## src/rtl/d16_uart.sv

```systemverilog
// d16_uart: memory-mapped 8N1 UART for the d16 CPU bus.
// Four word registers at BASE_ADDR: DATA, STATUS, CTRL, and a reserved word.
// TX side: 4-entry FIFO feeding a shifter. RX side: 2-flop synchronizer,
// sampling state machine, and a single-byte holding register.
//
// TX states
//   state    | meaning
//   TX_IDLE  | line high, waiting for the FIFO to hold a byte
//   TX_START | driving the start bit (0) for CLKDIV cycles
//   TX_DATA  | driving 8 data bits LSB first, CLKDIV cycles each
//   TX_STOP  | driving the stop bit (1); chains straight into START if more is queued
//
// RX states
//   state    | meaning
//   RX_IDLE  | waiting for a 1->0 edge on the synchronized line
//   RX_START | half a bit in; a high line here is a false start
//   RX_DATA  | sampling 8 data bits, one every CLKDIV cycles
//   RX_STOP  | sampling the stop bit; high delivers the byte, low drops it
module d16_uart #(
  parameter logic [15:0] BASE_ADDR = 16'hFF00,
  parameter logic [15:0] CLKDIV    = 16'd104
) (
  input  logic        i_clk,
  input  logic        i_reset,
  input  logic [15:0] i_wb_addr,
  input  logic        i_wb_cyc,
  input  logic        i_wb_we,
  input  logic [15:0] i_wb_dat,
  output logic [15:0] o_wb_dat,
  output logic        o_int,
  output logic        o_tx,
  input  logic        i_rx
);

  localparam logic [15:0] BIT_LAST  = CLKDIV - 16'd1;
  localparam logic [15:0] HALF_LAST = (CLKDIV >> 1) - 16'd1;

  typedef enum logic [1:0] {TX_IDLE, TX_START, TX_DATA, TX_STOP} tx_state_t;
  typedef enum logic [1:0] {RX_IDLE, RX_START, RX_DATA, RX_STOP} rx_state_t;

  // bus decode
  logic       sel, wr, rd;
  logic [1:0] off;
  logic       wr_data, rd_data, wr_status, wr_ctrl;
  logic       unused_dat;

  assign sel       = i_wb_cyc & (i_wb_addr[15:2] == BASE_ADDR[15:2]);
  assign wr        = sel & i_wb_we;
  assign rd        = sel & ~i_wb_we;
  assign off       = i_wb_addr[1:0];
  assign wr_data   = wr & (off == 2'd0);
  assign rd_data   = rd & (off == 2'd0);
  assign wr_status = wr & (off == 2'd1);
  assign wr_ctrl   = wr & (off == 2'd2);
  assign unused_dat = ^i_wb_dat[15:8];

  // TX FIFO
  logic [7:0] tx_mem [4];
  logic [1:0] tx_wptr, tx_rptr;
  logic [2:0] tx_count;
  logic       tx_full, tx_empty, tx_push, tx_pop;

  // TX shifter
  tx_state_t  tx_state, tx_state_nxt;
  logic [15:0] tx_cnt, tx_cnt_nxt;
  logic [2:0] tx_bit, tx_bit_nxt;
  logic [7:0] tx_shift, tx_shift_nxt;
  logic       tx_idle;

  // RX path
  logic       rx_s1, rx_s2, rx_prev, rx_fall;
  rx_state_t  rx_state, rx_state_nxt;
  logic [15:0] rx_cnt, rx_cnt_nxt;
  logic [2:0] rx_bit, rx_bit_nxt;
  logic [7:0] rx_shift, rx_shift_nxt;
  logic       rx_done;
  logic [7:0] rx_byte;
  logic       rx_valid, rx_overrun;

  logic [1:0] ctrl;

  assign tx_full  = (tx_count == 3'd4);
  assign tx_empty = (tx_count == 3'd0);
  // A pop in the same cycle frees a slot, so a push to a full FIFO still lands.
  assign tx_push  = wr_data & (~tx_full | tx_pop);
  assign tx_idle  = tx_empty & (tx_state == TX_IDLE);

  // FIFO storage; contents are don't-care until written, so no reset
  always_ff @(posedge i_clk) begin
    if (tx_push) tx_mem[tx_wptr] <= i_wb_dat[7:0];
  end

  // FIFO pointers and occupancy
  always_ff @(posedge i_clk) begin
    if (!i_reset) begin
      tx_wptr  <= 2'd0;
      tx_rptr  <= 2'd0;
      tx_count <= 3'd0;
    end else begin
      if (tx_push) tx_wptr <= tx_wptr + 2'd1;
      if (tx_pop)  tx_rptr <= tx_rptr + 2'd1;
      case ({tx_push, tx_pop})
        2'b10:   tx_count <= tx_count + 3'd1;
        2'b01:   tx_count <= tx_count - 3'd1;
        default: tx_count <= tx_count;
      endcase
    end
  end

  // TX state register and shifter datapath
  always_ff @(posedge i_clk) begin
    if (!i_reset) begin
      tx_state <= TX_IDLE;
      tx_cnt   <= 16'd0;
      tx_bit   <= 3'd0;
      tx_shift <= 8'd0;
    end else begin
      tx_state <= tx_state_nxt;
      tx_cnt   <= tx_cnt_nxt;
      tx_bit   <= tx_bit_nxt;
      tx_shift <= tx_shift_nxt;
    end
  end

  // TX next state: bit timing by down-counter, FIFO pop on frame start
  always_comb begin
    tx_state_nxt = tx_state;
    tx_cnt_nxt   = tx_cnt;
    tx_bit_nxt   = tx_bit;
    tx_shift_nxt = tx_shift;
    tx_pop       = 1'b0;
    case (tx_state)
      TX_IDLE: begin
        if (!tx_empty) begin
          tx_pop       = 1'b1;
          tx_state_nxt = TX_START;
          tx_cnt_nxt   = BIT_LAST;
          tx_shift_nxt = tx_mem[tx_rptr];
        end
      end
      TX_START: begin
        if (tx_cnt == 16'd0) begin
          tx_state_nxt = TX_DATA;
          tx_cnt_nxt   = BIT_LAST;
          tx_bit_nxt   = 3'd0;
        end else begin
          tx_cnt_nxt = tx_cnt - 16'd1;
        end
      end
      TX_DATA: begin
        if (tx_cnt == 16'd0) begin
          tx_cnt_nxt = BIT_LAST;
          if (tx_bit == 3'd7) begin
            tx_state_nxt = TX_STOP;
          end else begin
            tx_bit_nxt   = tx_bit + 3'd1;
            tx_shift_nxt = {1'b0, tx_shift[7:1]};
          end
        end else begin
          tx_cnt_nxt = tx_cnt - 16'd1;
        end
      end
      TX_STOP: begin
        if (tx_cnt == 16'd0) begin
          if (!tx_empty) begin
            tx_pop       = 1'b1;
            tx_state_nxt = TX_START;
            tx_cnt_nxt   = BIT_LAST;
            tx_shift_nxt = tx_mem[tx_rptr];
          end else begin
            tx_state_nxt = TX_IDLE;
          end
        end else begin
          tx_cnt_nxt = tx_cnt - 16'd1;
        end
      end
      default: tx_state_nxt = TX_IDLE;
    endcase
  end

  // serial line level decoded from the shifter state
  always_comb begin
    case (tx_state)
      TX_START: o_tx = 1'b0;
      TX_DATA:  o_tx = tx_shift[0];
      default:  o_tx = 1'b1;
    endcase
  end

  // RX line synchronizer plus one delayed copy for edge detection
  always_ff @(posedge i_clk) begin
    if (!i_reset) begin
      rx_s1   <= 1'b1;
      rx_s2   <= 1'b1;
      rx_prev <= 1'b1;
    end else begin
      rx_s1   <= i_rx;
      rx_s2   <= rx_s1;
      rx_prev <= rx_s2;
    end
  end

  assign rx_fall = rx_prev & ~rx_s2;

  // RX state register and sampling datapath
  always_ff @(posedge i_clk) begin
    if (!i_reset) begin
      rx_state <= RX_IDLE;
      rx_cnt   <= 16'd0;
      rx_bit   <= 3'd0;
      rx_shift <= 8'd0;
    end else begin
      rx_state <= rx_state_nxt;
      rx_cnt   <= rx_cnt_nxt;
      rx_bit   <= rx_bit_nxt;
      rx_shift <= rx_shift_nxt;
    end
  end

  // RX next state: half-bit start check, then full-bit sample spacing
  always_comb begin
    rx_state_nxt = rx_state;
    rx_cnt_nxt   = rx_cnt;
    rx_bit_nxt   = rx_bit;
    rx_shift_nxt = rx_shift;
    rx_done      = 1'b0;
    case (rx_state)
      RX_IDLE: begin
        if (rx_fall) begin
          rx_state_nxt = RX_START;
          rx_cnt_nxt   = HALF_LAST;
        end
      end
      RX_START: begin
        if (rx_cnt == 16'd0) begin
          if (rx_s2) begin
            rx_state_nxt = RX_IDLE;
          end else begin
            rx_state_nxt = RX_DATA;
            rx_cnt_nxt   = BIT_LAST;
            rx_bit_nxt   = 3'd0;
          end
        end else begin
          rx_cnt_nxt = rx_cnt - 16'd1;
        end
      end
      RX_DATA: begin
        if (rx_cnt == 16'd0) begin
          rx_shift_nxt = {rx_s2, rx_shift[7:1]};
          rx_cnt_nxt   = BIT_LAST;
          if (rx_bit == 3'd7) rx_state_nxt = RX_STOP;
          else                rx_bit_nxt   = rx_bit + 3'd1;
        end else begin
          rx_cnt_nxt = rx_cnt - 16'd1;
        end
      end
      RX_STOP: begin
        if (rx_cnt == 16'd0) begin
          rx_done      = rx_s2;
          rx_state_nxt = RX_IDLE;
        end else begin
          rx_cnt_nxt = rx_cnt - 16'd1;
        end
      end
      default: rx_state_nxt = RX_IDLE;
    endcase
  end

  // RX holding register and flags; a read landing with a new byte lets it through
  always_ff @(posedge i_clk) begin
    if (!i_reset) begin
      rx_byte    <= 8'd0;
      rx_valid   <= 1'b0;
      rx_overrun <= 1'b0;
    end else begin
      if (wr_status && i_wb_dat[3]) rx_overrun <= 1'b0;
      if (rx_done) begin
        if (rx_valid && !rd_data) begin
          rx_overrun <= 1'b1;
        end else begin
          rx_byte  <= rx_shift;
          rx_valid <= 1'b1;
        end
      end else if (rd_data) begin
        rx_valid <= 1'b0;
      end
    end
  end

  // control register
  always_ff @(posedge i_clk) begin
    if (!i_reset)     ctrl <= 2'b00;
    else if (wr_ctrl) ctrl <= i_wb_dat[1:0];
  end

  // registered interrupt request
  always_ff @(posedge i_clk) begin
    if (!i_reset) o_int <= 1'b0;
    else          o_int <= (rx_valid & ctrl[0]) | (tx_idle & ctrl[1]);
  end

  // combinational read mux
  always_comb begin
    o_wb_dat = 16'h0000;
    if (rd) begin
      case (off)
        2'd0:    o_wb_dat = {8'h00, rx_byte};
        2'd1:    o_wb_dat = {11'd0, tx_idle, rx_overrun, tx_empty, tx_full, rx_valid};
        2'd2:    o_wb_dat = {14'd0, ctrl};
        default: o_wb_dat = 16'h0000;
      endcase
    end
  end

endmodule
```

## config.mk

```make
export PLATFORM = asap7
export DESIGN_NAME = d16_uart
export DESIGN_NICKNAME = d
export VERILOG_FILES = /design/src/rtl/d16_uart.sv
export SDC_FILE = /design/constraint.sdc
export NUM_CORES = 1
export LEC_CHECK = 0
export ABC_AREA = 1
export BUFFER_PORTS_ARGS = -buffer_cell BUFx4_ASAP7_75t_R
export CAP_MARGIN = 0
export CORE_MARGIN = 1
export CORE_UTILIZATION = 57
export CORNER = TC
export CTS_BUF_LIST = BUFx2_ASAP7_75t_R
export DETAILED_ROUTE_END_ITERATION = 8
export PLACE_DENSITY = 0.84
export REMOVE_ABC_BUFFERS = 1
export SYNTH_ARGS = -nofsm -noshare
export SYNTH_HDL_FRONTEND = slang
export SYNTH_SLANG_ARGS = --single-unit
export TNS_END_PERCENT = 10
```

## constraint.sdc

```tcl
# times in ps, capacitances in fF
create_clock -name i_clk -period 830 [get_ports i_clk]
set_clock_uncertainty 20 [all_clocks]
set_input_delay 41.5 -clock i_clk [delete_from_list [all_inputs] [get_ports i_clk]]
set_output_delay 41.5 -clock i_clk [all_outputs]
set_load 0.5 [all_outputs]
```

==> results of run 1 <==
[per-stage QoR]
step                      util (%)  hold slack, ps  worst slack, ps
after global placement        61.0            25.9              334
after detailed placement      61.0            26.7              325
after floorplan                  -            16.2              377
final                         63.4            9.53              380
after global routing          63.4            1.07              367
after CTS                     63.3            1.00              325
[synth_stat cells, types with 5 or more instances]
library cell	instances
AND2x2	32
AND3x1	24
OAI21x1	52
DFFHQNx1	115
OR3x1	17
NAND2x1	107
NAND2x2	10
NAND3x1	12
XOR2x2	9
AOI21x1	44
NOR2x2	6
INVx1	82
BUFx3	5
AO21x1	73
NOR2x1	54
OA211x2	13
BUFx2	22
AO32x1	6
OA21x2	25
[sequential cells by signal, summed over array words and instances (netlist names), 3 cells and up, named ones only]
signal    count
tx_mem       32
rx_cnt       16
tx_cnt       16
rx_byte       8
rx_shift      8
tx_shift      8
rx_bit        3
tx_bit        3
tx_count      3
[logic make-up after synthesis]
kind of cell    after synthesis  synth area share (%)
flops                       115                  36.1
buf+inv                     123                  8.24
compound gates              220                  25.3
xor+xnor                     11                  1.90
other cells                   1                0.0471
simple gates                276                  28.4
[worst max-delay path, stage by stage (launching register included)]
cell      delay [ps]
DFFHQNx1          65
NAND2x1           24
NOR2x1            26
NAND2x2           26
NOR2x2            22
NAND2x2           20
NOR3x2            26
AOI21x1           60
BUFx6f            41
INVx1             48
OA21x2            39
NOR2x1            11
[area by class of cell]
type,instances,area [sq um],share of cell area [%]
Multi-Input combinational cell,507,51.6,51.7
Sequential cell,115,33.5,33.5
Timing Repair Buffer,62,5.72,5.72
Inverter,88,3.99,4.00
Tap cell,92,2.68,2.68
Clock buffer,20,1.46,1.46
Clock inverter,10,0.598,0.598
Tie cell,8,0.350,0.350
[power groups by stage]
stage	sequential, uW	clock (uW)	combinational, uW
finish	240	86.3	386
global placement	246	0	374
global route	242	92.1	405
floorplan	243	0	341
CTS	240	86.5	383
detailed placement	247	0	380
[per-layer routing]
metal  global-route usage [%]  vias to the layer above  share of wire, %
M3                       20.0                      245                53
M6                          0                        0                 0
M2                       18.7                     3325                37
M5                       2.54                        0               2.9
M4                       3.08                       44               7.4
M7                          0                        -                 0
M1                          -                     2543                 -
[final timing paths]
| kind | from | endpoint | slack [ps] |
|---|---|---|---|
| max | rx_cnt[1]$_SDFFE_PN0P_ | rx_cnt[6]$_SDFFE_PN0P_ | 380 |
| min | i_wb_dat[2] | tx_mem[0][2]$_DFFE_PP_ | 10 |
| max reg2reg | rx_cnt[1]$_SDFFE_PN0P_ | rx_cnt[6]$_SDFFE_PN0P_ | 380 |
| min reg2reg | rx_s1$_SDFF_PN1_ | rx_s2$_SDFF_PN1_ | 27 |
==> load_flow_metrics.sql, run 1 <==
INSERT INTO impl_metrics (metric_group, metric, value, unit) VALUES
('timing', 'timing_max_transition_violations_final', '0', ''),
('drt', 'm4RoutedLength', '114', 'um'),
('layout', 'fill_cells', '805', ''),
('floorplan', 'io_pins', '55', ''),
('status', 'run_status', 'finished, final reports clean', ''),
('flow_run', 'cap_violations', '0', ''),
('place', 'place.detailed.instances', '849', ''),
('floorplan', 'die_area', '218', 'sq um'),
('place', 'postPlaceCellArea', '96.2', 'sq um'),
('clock_tree', 'tritoncts', 'done', ''),
('clock_tree', 'cts.clk_slew.worst_paths', '32', 'ps'),
('timing', 'max_freq', '2220', 'MHz'),
('timing', 'grt_setup_unrepaired', 'false', ''),
('clock_tree', 'cts_post_setup_buffers_inserted', '0', ''),
('critical_path', 'setup.worst_path.class', 'reg2reg', ''),
('place', 'routabilityCongestion', '0.550', ''),
('floorplan', 'placement_rows', '46', ''),
('floorplan', 'initial_utilization', '58.9', '%'),
('clock_tree', 'cts.root.buffer_cell', 'BUFx2', ''),
('pwr', 'clock_power_share', '12.1', '%'),
('drt', 'first_iter_violations', '102', ''),
('global_route', 'grtUsageTotal', '9.17', '%'),
('layout', 'finish.net_count', '836', ''),
('critical_path', 'largest_fanout_on_the_critical_path', '12', ''),
('synthesis', 'count_of_state_elements_after_synthesis', '115', ''),
('floorplan', 'die_w', '14.8', 'um'),
('layout', 'layout.cells.most_common_list', 'DFFHQNx1 (115), NAND2x1 (107), INVx1 (81), AO21x1 (73), NOR2x1 (54)', ''),
('place', 'dp_hpwl', '1130', 'um'),
('min_path', 'hold_path_depth', '5', ''),
('min_path', 'holdCritPathClass', 'in2reg', ''),
('place', 'port-buffer-count', '38', ''),
('clock_tree', 'clock_tree.buffer_depth', '2', ''),
('drt', 'detail_route.vias_per_cell', '6.83', ''),
('critical_path', 'critical_path_required', '876', 'ps'),
('global_route', 'global_route_wire_length_before_repair', '2610', 'um'),
('drt', 'drtPass1Iterations', '4', ''),
('synthesis', 'post_synthesis_cell_area', '92.9', 'sq um'),
('clock_tree', 'insertion_delay_to_the_later_sink_of_the_worst_skew_pair', '80', 'ps'),
('pwr', 'switching_share', '44.9', '%'),
('drt', 'detail_route.wl_per_cell', '1.70', 'um'),
('synthesis', 'synthDominantAreaCellType', 'DFFHQNx1', ''),
('synthesis', 'synthesized_area_per_cell', '0.124', 'sq um'),
('drt', 'totalWireLength', '1530', 'um'),
('clock_tree', 'cts-buffers-inserted', '17', ''),
('layout', 'post_route_cells_drive_above_1_share', '25.2', '%'),
('layout', 'layout_cell_area_excl_fill', '100', 'sq um'),
('pwr', 'cell_internal_pwr', '392', 'uW'),
('critical_path', 'cp.arrival', '496', 'ps'),
('layout', 'n_antenna_cell', '0', ''),
('critical_path', 'setup.worst_path.start_class', 'flip-flop', ''),
('synthesis', 'synthTopCellsByArea', 'DFFHQNx1 (36%), NAND2x1 (10%), AO21x1 (6.9%), OAI21x1 (6.5%), AOI21x1 (5.5%)', ''),
('clock_tree', 'cts_resized', '0', ''),
('timing', 'final.min_clock_period', '450', 'ps'),
('layout', 'fin_cells', '902', ''),
('timing', 'report.final.hold_viol_count', '0', ''),
('global_route', 'overflow', '0', ''),
('clock_tree', 'hold_buffers', '21', ''),
('drt', 'route.layer.m2.wl', '561', 'um'),
('pwr', 'power_switching', '319', 'uW'),
('pwr', 'finalPower', '712', 'uW'),
('drt', 'm3RoutedLength', '811', 'um'),
('synthesis', 'post_synth_inst_count', '746', ''),
('synthesis', 'synth_warnings', '1', ''),
('timing', 'tns', '0', 'ps'),
('pwr', 'p_seq_share', '33.7', '%'),
('layout', 'final_common_cell', 'DFFHQNx1', ''),
('critical_path', 'cp-end-kind', 'flip-flop', ''),
('synthesis', 'synth_async_sr_flop_share', '0', '%'),
('floorplan', 'fp.coreArea', '158', 'sq um'),
('drt', 'drt.antenna.violating_nets', '0', ''),
('clock_tree', 'cts_max_level', '4', '');
(Power assumes the default switching activity.)
==> run 2, diff against run 1 <==
--- a/config.mk
+++ b/config.mk
@@ -9,11 +9,11 @@
 export BUFFER_PORTS_ARGS = -buffer_cell BUFx4_ASAP7_75t_R
 export CAP_MARGIN = 0
 export CORE_MARGIN = 1
-export CORE_UTILIZATION = 57
+export CORE_UTILIZATION = 56
 export CORNER = TC
 export CTS_BUF_LIST = BUFx2_ASAP7_75t_R
 export DETAILED_ROUTE_END_ITERATION = 8
-export PLACE_DENSITY = 0.84
+export PLACE_DENSITY = 0.86
 export REMOVE_ABC_BUFFERS = 1
 export SYNTH_ARGS = -nofsm -noshare
 export SYNTH_HDL_FRONTEND = slang
==> constraint.sdc (replaced) <==
# times in ps, capacitances in fF
create_clock -name i_clk -period 410 [get_ports i_clk]
set_clock_uncertainty 20 [all_clocks]
set_input_delay 20.5 -clock i_clk [delete_from_list [all_inputs] [get_ports i_clk]]
set_output_delay 20.5 -clock i_clk [all_outputs]
set_load 0.5 [all_outputs]
==> run 2 against run 1 <==
Clock-buffer cell count down 2. Critical path type unchanged. Highest routed layer unchanged. Worst setup slack got worse by 370 ps. Clock power increased by 110%. Fmax increased by 14%. Final area rose by 3.8%. Register-to-register slack worse by 370 ps. Critical path depth did not move. Non-clock buffer count rose by 46. Via count grew 4.8%. Global-route usage hardly changed.
==> load_flow_metrics.sql, run 2 (synthesis gave the netlist of run 1 again) <==
INSERT INTO impl_metrics (metric_group, metric, value, unit) VALUES
('place', 'port-buffer-count', '38', ''),
('critical_path', 'worst_r2r_path_depth', '11', ''),
('layout', 'n_antenna_cell', '0', ''),
('layout', 'final_common_cell', 'DFFHQNx1', ''),
('critical_path', 'setup.worst_path.start_class', 'flip-flop', ''),
('critical_path', 'r2r_setup_slack', '14', 'ps'),
('flow_run', 'cap_violations', '0', ''),
('status', 'run_status', 'finished, final reports clean', ''),
('clock_tree', 'cts_max_level', '4', ''),
('critical_path', 'cp.arrival', '446', 'ps'),
('critical_path', 'cp-end-kind', 'flip-flop', ''),
('pwr', 'leakage', '0.0953', 'uW'),
('drt', 'detail_route.wl_per_cell', '1.70', 'um'),
('global_route', 'grtUsageTotal', '9.12', '%'),
('drt', 'totalWireLength', '1620', 'um'),
('global_route', 'grt_start_max_net_pins', '25', ''),
('floorplan', 'die_h', '14.9', 'um'),
('drt', 'drtPass1Iterations', '4', ''),
('timing', 'tns', '0', 'ps'),
('drt', 'first_iter_violations', '130', ''),
('timing', 'max_freq', '2520', 'MHz'),
('layout', 'largest-register', 'tx_mem', ''),
('critical_path', 'largest_fanout_on_the_critical_path', '16', ''),
('clock_tree', 'cts-buffers-inserted', '17', ''),
('global_route', 'overflow', '0', ''),
('layout', 'finish.net_count', '882', ''),
('min_path', 'hold_path_depth', '7', ''),
('clock_tree', 'insertion_delay_to_the_later_sink_of_the_worst_skew_pair', '83', 'ps'),
('layout', 'post_route_cells_drive_above_1_share', '29.5', '%'),
('floorplan', 'io_pins', '55', ''),
('clock_tree', 'cts.clk_slew.worst_paths', '36', 'ps'),
('drt', 'drt.antenna.violating_nets', '0', ''),
('floorplan', 'placement_rows', '47', ''),
('timing', 'setup_viol', '0', ''),
('timing', 'report.final.hold_viol_count', '0', ''),
('floorplan', 'die_w', '14.9', 'um'),
('timing', 'max_slew.worst_pin.slew', '110', 'ps'),
('min_path', 'min_delay_worst_endpoint', 'rx_overrun$_SDFF_PN0_', ''),
('timing', 'relSlewSlack', '65.7', '%'),
('timing', 'timing_max_transition_violations_final', '0', ''),
('floorplan', 'initial_utilization', '56.9', '%'),
('layout', 'area_growth_syn_to_layout', '11.8', '%'),
('timing', 'layout_worst_path_cycle_share', '96.6', '%'),
('place', 'dp_hpwl', '1130', 'um'),
('critical_path', 'timing.rr.end', 'tx_mem[0][4]$_DFFE_PP_', ''),
('floorplan', 'die_area', '221', 'sq um'),
('clock_tree', 'cts.root.buffer_cell', 'BUFx2', ''),
('drt', 'detail_route.vias_per_cell', '6.78', ''),
('drt', 'vias', '6454', ''),
('global_route', 'global_route_wire_length_before_repair', '2710', 'um'),
('layout', 'fill_cells', '760', ''),
('timing', 'grt_setup_unrepaired', 'false', ''),
('clock_tree', 'tritoncts', 'done', ''),
('pwr', 'ir_drop', '4.34', 'mV'),
('timing', 'final.min_clock_period', '396', 'ps'),
('layout', 'fin_cells', '952', ''),
('layout', 'layout.cells.most_common_list', 'DFFHQNx1 (114), NAND2x1 (107), INVx1 (81), BUFx2 (75), AO21x1 (73)', ''),
('place', 'routabilityCongestion', '0.564', ''),
('critical_path', 'critical_path_required', '460', 'ps'),
('min_path', 'holdCritStartpoint', 'i_wb_addr[11]', ''),
('timing', 'final_critical_path_setup_slack', '13.9', 'ps'),
('floorplan', 'fp.coreArea', '163', 'sq um'),
('clock_tree', 'clock_tree.buffer_depth', '2', ''),
('critical_path', 'setup.worst_path.class', 'reg2reg', ''),
('layout', 'multi_input_area', '51.6', 'sq um'),
('critical_path', 'crit_start', 'tx_state[1]$_SDFFE_PN0P_', ''),
('pwr', 'power_density', '14200', 'nW/um^2'),
('layout', 'layout.area.seq', '33.5', 'sq um'),
('clock_tree', 'number_of_clock_sinks', '115', ''),
('layout', 'largest_register_ff_count', '32', ''),
('min_path', 'holdCritPathClass', 'in2reg', ''),
('place', 'post-place-ws', '27.7', 'ps'),
('place', 'place.detailed.instances', '859', ''),
('critical_path', 'rr_startpoint', 'tx_state[1]$_SDFFE_PN0P_', ''),
('drt', 'drcViolationCount', '0', ''),
('global_route', 'number_of_global_route_vias_before_repair', '6297', ''),
('pwr', 'finalPower', '1470', 'uW'),
('layout', 'reg_top3', 'tx_mem x32, rx_cnt x16, tx_cnt x16', '');
[run 2: changes by cell type in the layout (fill, tap and decap cells not counted)]
cell and delta:
BUFx6f +1, DFFHQNx2 +1, BUFx2 +33, INVx4 +1, DFFHQNx1 -1, INVx5 +1, BUFx3 +10, INVx3 +2
[run 2: where the power goes]
| part | total [uW] | leakage, uW | switching (uW) | internal (uW) |
|---|---|---|---|---|
| combinational | 809 | 0.0680 | 476 | 333 |
| sequential | 480 | 0.0252 | 56.9 | 423 |
| clock | 185 | 0.00215 | 130 | 54.6 |
[run 2: worst max-delay path: stages, from the launching register on]
cell and delay (ps):
DFFHQNx2 82, AND2x4 33, NOR2x1 30, INVx2 26
AOI21x1 23, NOR2x2 24, AND3x1 29, BUFx3 39
NAND2x1 15, BUFx2 23, OAI21x1 7, BUFx2 21
[run 2: worst max path at each step]
stage                                   to  slack, ps  depth (start not counted)
floorplan           rx_cnt[1]$_SDFFE_PN0P_        -43                         10
global placement    rx_cnt[1]$_SDFFE_PN0P_         36                         10
detailed placement  rx_cnt[1]$_SDFFE_PN0P_         28                         10
CTS                 tx_mem[0][4]$_DFFE_PP_          9                         12
global route        tx_mem[0][4]$_DFFE_PP_          5                         11
finish              tx_mem[0][4]$_DFFE_PP_         14                         11
[run 2: routing by layer]
metal	vias up	wire length (um)	GRT usage, %
M1	2637	-	-
M2	3445	581	18.7
M3	317	854	19.5
M4	55	130	2.71
M5	0	50	3.10
M6	0	0	0.0287
M7	-	0	0.103
[run 2: area by class of cell]
type                            count  share of cell area [%]
Multi-Input combinational cell    507                    49.7
Tap cell                           94                    2.64
Clock inverter                     14                   0.899
Timing Repair Buffer              108                    8.95
Inverter                           88                    3.85
Clock buffer                       18                    1.26
Sequential cell                   115                    32.3
Tie cell                            8                   0.337
[run 2: stage by stage]
step                      hold slack [ps]  area (sq um)  util [%]
final                                6.95           104      63.7
after global routing               0.0542           104      63.7
after CTS                          0.0345           103      63.2
after detailed placement             26.8          97.0      59.5
after global placement               25.8          97.0      59.5
after floorplan                     -4.79          89.5         -
[run 2: repair_timing]
item,4_1_cts,5_1_grt
hold endpoints to repair,78,13
hold buffers,51,6
endpoints found under the setup margin,0,5
resized for setup,0,1
setup buffers,0,4
==> run 3, diff against run 2 <==
--- a/config.mk
+++ b/config.mk
@@ -8,6 +8,7 @@
 export ABC_AREA = 1
 export BUFFER_PORTS_ARGS = -buffer_cell BUFx4_ASAP7_75t_R
 export CAP_MARGIN = 0
+export CORE_ASPECT_RATIO = 0.8
 export CORE_MARGIN = 1
 export CORE_UTILIZATION = 56
 export CORNER = TC
==> run 3 against run 2 <==
Final cell count down 1.6%. Critical path type unchanged. Sequential power hardly changed. Largest cell class unchanged. Via count is 1.5% higher. Highest routed layer unchanged. Combinational power about the same.
==> load_flow_metrics.sql, run 3 (synthesis gave the netlist of run 1 again) <==
INSERT INTO impl_metrics (metric_group, metric, value, unit) VALUES
('pwr', 'power_density', '14300', 'nW/um^2'),
('drt', 'detail_route.vias_per_cell', '6.99', ''),
('critical_path', 'setup.worst_path.start_class', 'flip-flop', ''),
('global_route', 'overflow', '0', ''),
('timing', 'final.min_clock_period', '392', 'ps'),
('floorplan', 'fp.coreArea', '163', 'sq um'),
('critical_path', 'biggest_cell_delay_along_the_critical_path', '78', 'ps'),
('timing', 'tns', '0', 'ps'),
('global_route', 'global_route_wire_length_before_repair', '2770', 'um'),
('clock_tree', 'cts.root.buffer_cell', 'BUFx2', ''),
('layout', 'layout.cells.most_common_list', 'DFFHQNx1 (114), NAND2x1 (107), INVx1 (81), BUFx2 (75), AO21x1 (73)', ''),
('layout', 'layout.core_utilization', '63.4', '%'),
('drt', 'totalWireLength', '1650', 'um'),
('min_path', 'holdCritStartpoint', 'i_wb_dat[6]', ''),
('drt', 'drtPass1Iterations', '2', ''),
('critical_path', 'slowest_stage', 'DFFHQNx1', ''),
('flow_run', 'cap_violations', '0', ''),
('layout', 'reg_top3', 'tx_mem x32, rx_cnt x16, tx_cnt x16', ''),
('critical_path', 'setup.worst_path.class', 'reg2reg', ''),
('clock_tree', 'tritoncts', 'done', ''),
('critical_path', 'critical_path_required', '458', 'ps'),
('pwr', 'leakage', '0.0953', 'uW'),
('drt', 'drcViolationCount', '0', ''),
('timing', 'relSlewSlack', '53.7', '%'),
('timing', 'max_slew.worst_pin.slew', '148', 'ps'),
('layout', 'post_route_cells_drive_above_1_share', '29.2', '%'),
('timing', 'layout_worst_path_cycle_share', '95.6', '%'),
('layout', 'final_common_cell', 'DFFHQNx1', ''),
('floorplan', 'initial_utilization', '57.0', '%'),
('clock_tree', 'clock_tree.buffer_depth', '2', ''),
('floorplan', 'die_area', '222', 'sq um'),
('drt', 'vias', '6552', ''),
('clock_tree', 'number_of_clock_sinks', '115', ''),
('clock_tree', 'cts_post_setup_buffers_inserted', '0', ''),
('drt', 'm3RoutedLength', '798', 'um'),
('drt', 'route.layer.m2.wl', '643', 'um'),
('place', 'dp_hpwl', '1160', 'um'),
('floorplan', 'die_h', '13.5', 'um'),
('floorplan', 'io_pins', '55', ''),
('critical_path', 'path_cells', 'AND2x4, NOR2x1, INVx2, AOI21x1, NOR2x2, AND3x1, BUFx6f, NAND2x1, BUFx2, OAI21x1, BUFx2', ''),
('drt', 'first_iter_violations', '176', ''),
('global_route', 'grtUsageTotal', '9.56', '%'),
('clock_tree', 'cts_max_level', '4', ''),
('floorplan', 'die_w', '16.4', 'um'),
('global_route', 'grt_start_max_net_pins', '27', ''),
('critical_path', 'path_delay_family', 'simple AND/OR/NAND/NOR gates', ''),
('min_path', 'holdCritPathClass', 'in2reg', ''),
('floorplan', 'placement_rows', '42', ''),
('drt', 'm4RoutedLength', '178', 'um'),
('pwr', 'ir_drop', '6.30', 'mV'),
('global_route', 'number_of_global_route_vias_before_repair', '6125', ''),
('layout', 'largest_register_ff_count', '32', ''),
('timing', 'setup_viol', '0', ''),
('clock_tree', 'insertion_delay_to_the_later_sink_of_the_worst_skew_pair', '81', 'ps'),
('timing', 'report.final.hold_viol_count', '0', ''),
('status', 'run_status', 'finished, final reports clean', ''),
('place', 'routabilityCongestion', '0.545', ''),
('timing', 'max_freq', '2550', 'MHz'),
('critical_path', 'crit_start', 'tx_state[0]$_SDFFE_PN0P_', ''),
('drt', 'detail_route.wl_per_cell', '1.77', 'um'),
('critical_path', 'rr_startpoint', 'tx_state[0]$_SDFFE_PN0P_', ''),
('critical_path', 'critPathBufInv', '4', ''),
('layout', 'finish.net_count', '878', ''),
('critical_path', 'cp-end-kind', 'flip-flop', ''),
('timing', 'grt_setup_unrepaired', 'false', ''),
('clock_tree', 'cts-buffers-inserted', '17', ''),
('layout', 'n_antenna_cell', '0', ''),
('critical_path', 'critPathMostFrequentCell', 'BUFx2', ''),
('critical_path', 'largest_fanout_on_the_critical_path', '10', ''),
('layout', 'area_growth_syn_to_layout', '11.1', '%'),
('critical_path', 'cp.arrival', '440', 'ps'),
('clock_tree', 'cts.clk_slew.worst_paths', '32', 'ps'),
('layout', 'largest-register', 'tx_mem', ''),
('place', 'port-buffer-count', '38', ''),
('place', 'post-place-ws', '42.3', 'ps'),
('timing', 'timing_max_transition_violations_final', '0', ''),
('timing', 'final_critical_path_setup_slack', '18.0', 'ps'),
('drt', 'drt.antenna.violating_nets', '0', '');
[run 3: changes by cell type in the layout (fill, tap and decap cells not counted), sizes merged]
cell / previous run / this run
BUF: 126 / 124
INV: 102 / 99
[run 3: repair_timing]
action | CTS | global route
setup endpoints to repair | 0 | 3
endpoints found under the hold margin | 78 | 6
resized for setup | 0 | 2
hold buffers | 52 | 3
[run 3: layer usage]
metal	share of wire, %	global-route usage (%)	vias to the layer above
M7	0	0	-
M6	0	0	0
M5	2.1	2.52	0
M4	11	3.28	35
M3	48	18.8	382
M2	39	21.9	3507
M1	-	-	2628
[run 3: power by group]
part	internal, uW	leakage [uW]	switching (uW)
Clock	58.4	0.00221	128
Sequential	423	0.0252	57.1
Combinational	330	0.0679	477
[run 3: worst min-delay path, delay by kind of cell]
kind | cells | cell delay [ps]
buffers and inverters | 4 | 79
AO/OA/AOI/OAI | 1 | 8
AND/OR/NAND/NOR | 1 | 15
[run 3: final timing paths]
check	cells after the start	slack, ps	endpoint
max	11	18	tx_mem[0][6]$_DFFE_PP_
min	6	7	tx_mem[3][6]$_DFFE_PP_
max reg2reg	11	18	tx_mem[0][6]$_DFFE_PP_
min reg2reg	1	26	rx_s2$_SDFF_PN1_
[run 3: layout make-up]
cell class	count	area (sq um)
inverters	88	3.99
clock inverters	11	0.802
multi-input cells	507	51.7
flip-flops and latches	115	33.5
well taps	84	2.45
repair buffers	104	8.97
clock buffers	20	1.46
tie cells	8	0.350
fillers	716	59.7
[run 3: per-stage QoR]
step                      std cells  cell area, sq um  hold WS, ps  total power (uW)
final                           937               103         6.70              1470
after global routing            937               103        0.137              1530
after CTS                       934               103        0.539              1470
after detailed placement        851              96.9         26.5              1290
after global placement          851              96.9         26.1              1270
after floorplan                 718              89.5        -4.79              1180
